===== config.mk =====
export PLATFORM = ihp-sg13g2
export DESIGN_NAME = mem_bus_arbiter
export DESIGN_NICKNAME = d
export VERILOG_FILES = /design/src/rtl/mem_bus_arbiter.sv
export SDC_FILE = /design/constraint.sdc
export NUM_CORES = 1
export LEC_CHECK = 0
export BUFFER_PORTS_ARGS = -buffer_cell sg13g2_buf_2
export CAP_MARGIN = 20
export CORE_MARGIN = 20
export CORE_UTILIZATION = 32
export CTS_CLUSTER_SIZE = 8
export DETAILED_ROUTE_END_ITERATION = 12
export PLACE_DENSITY = 0.9
export SETUP_SLACK_MARGIN = 0.5
export SYNTH_ARGS = -nofsm -noshare
export SYNTH_HDL_FRONTEND = slang
export SYNTH_SLANG_ARGS = --single-unit

===== constraint.sdc =====
create_clock -name clock -period 2.6 [get_ports clock]
set_input_delay 0.52 -clock clock [delete_from_list [all_inputs] [get_ports clock]]
set_output_delay 0.52 -clock clock [all_outputs]
set_load 0.01 [all_outputs]

===== src/rtl/mem_bus_arbiter.sv =====
// rtl/mem_bus_arbiter.sv - CPU/DMA arbiter for a single memory bus port; optional starve guard via MEM_ARB_STARVE_GUARD_EN
module mem_bus_arbiter (
  input  logic        clock,
  input  logic        reset,
  input  logic        cpu_req,
  input  logic        cpu_write,
  input  logic [31:0] cpu_addr,
  input  logic [31:0] cpu_wdata,
  input  logic [1:0]  cpu_size,
  output logic [31:0] cpu_rdata,
  output logic        cpu_pause,
  input  logic        dma_req,
  input  logic        dma_write,
  input  logic [31:0] dma_addr,
  input  logic [31:0] dma_wdata,
  input  logic [1:0]  dma_size,
  output logic [31:0] dma_rdata,
  output logic        dma_pause,
  output logic [31:0] mem_addr,
  output logic [31:0] mem_wdata,
  output logic [1:0]  mem_size,
  output logic        mem_write,
  input  logic [31:0] mem_rdata,
  input  logic        mem_pause,
  output logic        owner
);

  typedef enum logic [1:0] {
    CPU_OWN = 2'd0,
    DMA_OWN = 2'd1,
    WR_HOLD = 2'd2
  } state_t;

  state_t state_q, state_d;
  logic   hold_owner_q, hold_owner_d;
  logic   rd_owner_q;
  logic   owner_cur;
  logic   owner_write;
  logic   in_hold;
  logic   write_now;
  logic   owner_pause;
  logic   starve_force;

`ifdef MEM_ARB_STARVE_GUARD_EN
  logic [3:0] starve_cnt_q, starve_cnt_d;

  // Count consecutive DMA_OWN cycles, saturating at 15; any other state clears it.
  always_comb begin
    starve_cnt_d = 4'd0;
    if (state_q == DMA_OWN) begin
      starve_cnt_d = (starve_cnt_q == 4'd15) ? starve_cnt_q : starve_cnt_q + 4'd1;
    end
  end

  // Starve counter register.
  always_ff @(posedge clock or posedge reset) begin
    if (reset) begin
      starve_cnt_q <= 4'd0;
    end else begin
      starve_cnt_q <= starve_cnt_d;
    end
  end

  assign starve_force = (starve_cnt_q == 4'd15) && cpu_req;
`else
  assign starve_force = 1'b0;
`endif

  // Resolve who owns the bus this cycle and whether that owner is writing.
  always_comb begin
    in_hold     = (state_q == WR_HOLD);
    owner_cur   = in_hold ? hold_owner_q : (state_q == DMA_OWN);
    owner_write = owner_cur ? (dma_write & dma_req) : (cpu_write & cpu_req);
    write_now   = ~in_hold & owner_write;
    owner_pause = mem_pause | in_hold;
  end

  // Bus muxing, pause and read-data steering; reset forces the quiet values.
  always_comb begin
    owner     = owner_cur & ~reset;
    mem_addr  = owner_cur ? dma_addr  : cpu_addr;
    mem_wdata = owner_cur ? dma_wdata : cpu_wdata;
    mem_size  = owner_cur ? dma_size  : cpu_size;
    mem_write = write_now & ~reset;
    cpu_pause = 1'b0;
    dma_pause = dma_req;
    if (!reset) begin
      cpu_pause = owner_cur ? cpu_req : owner_pause;
      dma_pause = owner_cur ? owner_pause : dma_req;
    end
    cpu_rdata = (!reset && !rd_owner_q) ? mem_rdata : 32'h0;
    dma_rdata = (!reset &&  rd_owner_q) ? mem_rdata : 32'h0;
  end

  // Next-state: a write always enters WR_HOLD first; switches are judged only outside the hold.
  always_comb begin
    state_d      = state_q;
    hold_owner_d = hold_owner_q;
    case (state_q)
      CPU_OWN: begin
        if (write_now) begin
          state_d      = WR_HOLD;
          hold_owner_d = 1'b0;
        end else if (dma_req) begin
          state_d = DMA_OWN;
        end
      end
      DMA_OWN: begin
        if (write_now) begin
          state_d      = WR_HOLD;
          hold_owner_d = 1'b1;
        end else if (!dma_req || starve_force) begin
          state_d = CPU_OWN;
        end
      end
      WR_HOLD: begin
        if (!mem_pause) begin
          state_d = hold_owner_q ? DMA_OWN : CPU_OWN;
        end
      end
      default: begin
        state_d      = CPU_OWN;
        hold_owner_d = 1'b0;
      end
    endcase
  end

  // State, hold owner and read-return owner registers.
  always_ff @(posedge clock or posedge reset) begin
    if (reset) begin
      state_q      <= CPU_OWN;
      hold_owner_q <= 1'b0;
      rd_owner_q   <= 1'b0;
    end else begin
      state_q      <= state_d;
      hold_owner_q <= hold_owner_d;
      rd_owner_q   <= owner_cur;
    end
  end

endmodule


# After elaboration in Yosys (flattened, before gate mapping)
# Index checks and enable logic that the tools add are counted.
[op_classes]
n_reduce_logical = 7
mux = 21
n_eq_ne = 7
bitwise = 8
[ops]
columns = ["cell", "count"]
rows = [
  ["$mux 32", 4],
  ["$mux 2", 6],
  ["$mux 1", 9],
  ["$ne 2x2->1 const B", 3],
  ["$ne 3x3->1 const B", 2],
  ["$pmux 2 s3", 1],
  ["$reduce_and 3->1", 2],
  ["$and 1x1->1", 5],
  ["$pmux 1 s3", 1],
  ["$eq 2x1->1 const B", 1],
  ["$eq 2x2->1 const B", 1],
  ["$logic_and 1x1->1", 2],
  ["$logic_not 1->1", 2],
  ["$logic_not 2->1", 1],
  ["$not 1->1", 2],
  ["$or 1x1->1", 1],
]
[word_totals]
wordCells = 46
register_bits = 4

# Depth between registers and ports, before layout
[depth]
ltp_word = 6
depth_mapped = 6
mapped_depth_nobuf = 3

# Worst setup path after synthesis
# No wires, ideal clock.
[synth_timing]
path_type = "input to output"
startpoint = "in reset"
endpoint = "out cpu_rdata[10]"
cell_stages = 3
n_path_buf = 1
setup_slack_ns = 1.163
arrival_time_ns = 0.917
required_time_ns = 2.080
cell_sequence = "nor2_1 -> buf_1 -> and2_1"
[synth_via]
elab_chain_len = 3
[synth_rtl]
columns = ["element", "line_no", "rtl"]
rows = [
  ["start: declaration", "4", "input logic reset,"],
  ["$logic_not 1->1 (no line)", "n/a", ""],
  ["$logic_and 1x1->1", "91", "cpu_rdata = (!reset && !rd_owner_q) ? mem_rdata : 32'h0;"],
  ["$mux 32", "91", ""],
  ["end: declaration", "10", "output logic [31:0] cpu_rdata,"],
]
# Every way passes these cells.

# Worst setup path in the final report
[layout_timing]
startpoint = "reg state_q[0]"
endpoint = "out mem_addr[0]"
[layout_via]
elab_chain_len = 3
word_cells_on_any_way = 4
cone_classes = "eq/ne (2); mux (2)"
[layout_rtl]
columns = ["element", "line_no", "rtl"]
rows = [
  ["start: declaration", "34", "state_t state_q, state_d;"],
  ["start signal: assignment", "135", "state_q <= state_d;"],
  ["$eq 2x1->1 or $eq 2x2->1 (tied branches)", "72, 71", ""],
  ["$mux 1 (*)", "72", "owner_cur = in_hold ? hold_owner_q : (state_q == DMA_OWN);"],
  ["$mux 32 (*)", "81", "mem_addr = owner_cur ? dma_addr : cpu_addr;"],
  ["end: declaration", "19", "output logic [31:0] mem_addr,"],
]
# Every way passes the cells marked *; elsewhere a longest branch is shown, timed or not.

==> flow_summary.yaml <==
floorplanning:
  n_tap_cell: 0
  io_pins: 305
  die_h_um: 131
  start_util_pct: 33.6
  core_um2: 7890
  die_w_um: 131
  dieArea_um2: 17200
  num_rows: 23
synthesis:
  ys_top_cells_by_area: "mux2_1 (41%), and2_1 (23%), dfrbpq_1 (7.4%), mux2_2 (6.8%), buf_16 (5.1%)"
  synthDistinctLibCells: 19
  syn_area_um2: 2650
  synth_seq_cells: 4
  synthCells: 183
  synth_area_leader_cell: "mux2_1"
  syn_area_per_cell_um2: 14.5
  synth_top_area_share_pct: 41.1
  yosys_warnings: 1
  synth_seq_area_share_pct: 7.40
  syn-num-nets: 354
clock_tree:
  clk_pin_slew_ps: 30
  cts.sinks: 4
  cts_tree: "done"
  clk_path_buf_depth: 2
  cts_buffers: 3
  clockRootBuffer: "buf_4"
  htree_levels: 1
  insertion_delay_ps: 160
sta:
  fin_worst_skew_ps: 0.521
  fin_crit_sh_pct: 77.3
  rsz0062_at_grt: "yes"
  fin_crit_ps: 2010
  hold_violations: 0
  worstMarginPinSlew_ps: 283
  fmax_mhz: 497
  finalMaxSlewViolations: 0
  setup_viol: 0
  relSlewSlack_pct: 88.7
  drv_fanout: 0
  final.setup.tns_ps: 0
  fin_ws_ps: 589
global_routing:
  gr-usage-metal2_pct: 33.2
  grt_pass1_wl_um: 21500
  grt_max_degree: 9
  antenna_found_initial: 0
  grt_usage_pct: 11.9
  gr-total-overflow: 0
  top_usage_layer: "Metal2"
  metal4_usage_pct: 0
  grt_pass1_vias: 2308
  use_metal3_pct: 16.4
layout:
  drive_gt1_share_pct: 65.1
  fill_cells: 418
  insertedDiodeCount: 0
  syn_to_final_growth_pct: 101
  nets: 669
power:
  total_power_mw: 0.860
  power_density_nw_per_um2: 162
  peakVddDrop_mv: 2.38
  p_leak_nw: 210
route:
  avgViaCountPerCell: 5.01
  wire_per_inst_um: 32.2
  initialDrtViolationCount: 160
  dr.pass1.iters: 4
  wl_um: 16000
  antenna_left: 0
  vias: 2487
  drcViolationCount: 0
critical_path:
  end_kind: "primary output"
  crit_type: "register to primary output"
  worstPathArrival_ps: 1490
  critPathBufInv: 5
  critPathMaxStageDelay_ps: 210
  cp-start-kind: "register"
  crit_chain: "buf_1 -> nor2b_2 -> mux2_2 -> buf_2 -> buf_4 -> buf_2 -> mux2_2 -> buf_2"
  cp_data_required_time_ps: 2080
  crit_fanout: 8
  crit_path_frequent_cell: "buf_2"
  cp_slowest_cell: "dfrbpq_1"
  cp_top_family: "buffers and inverters"
placed_design:
  gp_congestion: 0.643
  hpwlAfterDp_um: 14900
  post-place-ws_ps: 648
  portBuffers: 304
min_path:
  hold_path.class: "register to register"
status:
  outcome: "finished, final reports clean"
run:
  max_cap_viol_count: 0
worst reg2reg max path, stage delays in order, from the launching register on:
cell	delay [ps]
dfrbpq_1	230
buf_1	170
nor2b_2	60
mux2_2	170
buf_1	150
flip-flops by register name, indices dropped and copies added (netlist names):
register and flops:
hold_owner_q 1, rd_owner_q 1, state_q 2
cells in the mapped netlist, drive strengths merged:
| cell | number |
|---|---|
| a21o | 3 |
| a21oi | 4 |
| and2 | 66 |
| buf | 16 |
| dfrbpq | 4 |
| inv | 1 |
| mux2 | 69 |
| nand2 | 2 |
| nand2b | 2 |
| nand3 | 3 |
| nand3b | 4 |
| nor2 | 1 |
| nor2b | 4 |
| nor3 | 1 |
| o21ai | 3 |
area by class of cell:
type / count / area [µm²] / area share, %
timing repair buffer: 326 / 2930 / 55.2
clock buffer: 3 / 43.5 / 0.819
sequential: 4 / 196 / 3.69
inverter: 1 / 5.44 / 0.102
multi-input combinational: 162 / 2140 / 40.2
cell families after synthesis:
kind of cell	after synthesis	share of synthesized area, %
multiplexers	69	47.9
flip-flops	4	7.40
AO/OA/AOI/OAI	10	3.84
buffers and inverters	17	12.0
AND/OR/NAND/NOR	83	28.9
where the power goes:
part | internal (mW) | switching [mW] | total, mW
sequential | 0.0984 | 0.00656 | 0.105
combinational | 0.397 | 0.298 | 0.695
clock | 0.0419 | 0.0175 | 0.0594
total | 0.538 | 0.322 | 0.860
repair_timing:
item | CTS | global route
endpoints found under the hold margin | 0 | 0
resized for setup | 1 | 4
setup buffers | 0 | 0
hold buffers | 0 | 0
endpoints found under the setup margin | 3 | 26
placed cells by master (no fill, tap or decap):
master,n
and2_1,66
buf_1,16
buf_4,4
dfrbpq_1,4
nor2b_1,3
o21ai_1,3
nand3_1,3
nor2b_2,1
a21o_1,3
mux2_2,9
mux2_1,60
buf_2,309
nor3_1,1
nor2_1,1
a21oi_1,4
nand3b_1,4
inv_1,1
nand2b_1,2
nand2_1,2
per-layer routing:
| metal | wire length, µm | up-vias | part of all wire [%] |
|---|---|---|---|
| Metal1 | - | 1249 | - |
| Metal2 | 9130 | 1144 | 57 |
| Metal3 | 6260 | 94 | 39 |
| Metal4 | 597 | 0 | 3.7 |
| Metal5 | 0 | - | 0 |
stage by stage:
stage | util [%] | std cells | instance area, µm² | hold WS [ps]
6_report | 67.4 | 496 | 5310 | 337
5_1_grt | 67.4 | 496 | 5310 | 353
4_1_cts | 67.2 | 496 | 5300 | 337
3_5_place_dp | 66.7 | 493 | 5260 | 315
3_3_place_gp | 66.7 | 493 | 5260 | 309
2_1_floorplan | - | 183 | 2650 | 290
path summary, 6_finish.rpt:
check | start | endpoint | slack [ps] | depth (start not counted)
max | state_q[0] | mem_addr[0] | 590 | 8
min | state_q[1] | state_q[0] | 340 | 1
max reg2reg | state_q[0] | rd_owner_q | 1680 | 4
min reg2reg | state_q[1] | state_q[0] | 340 | 1
max in group asynchronous | reset | rd_owner_q | 1850 | 2
min in group asynchronous | reset | hold_owner_q | 730 | 2
(Power assumes the default switching activity.)
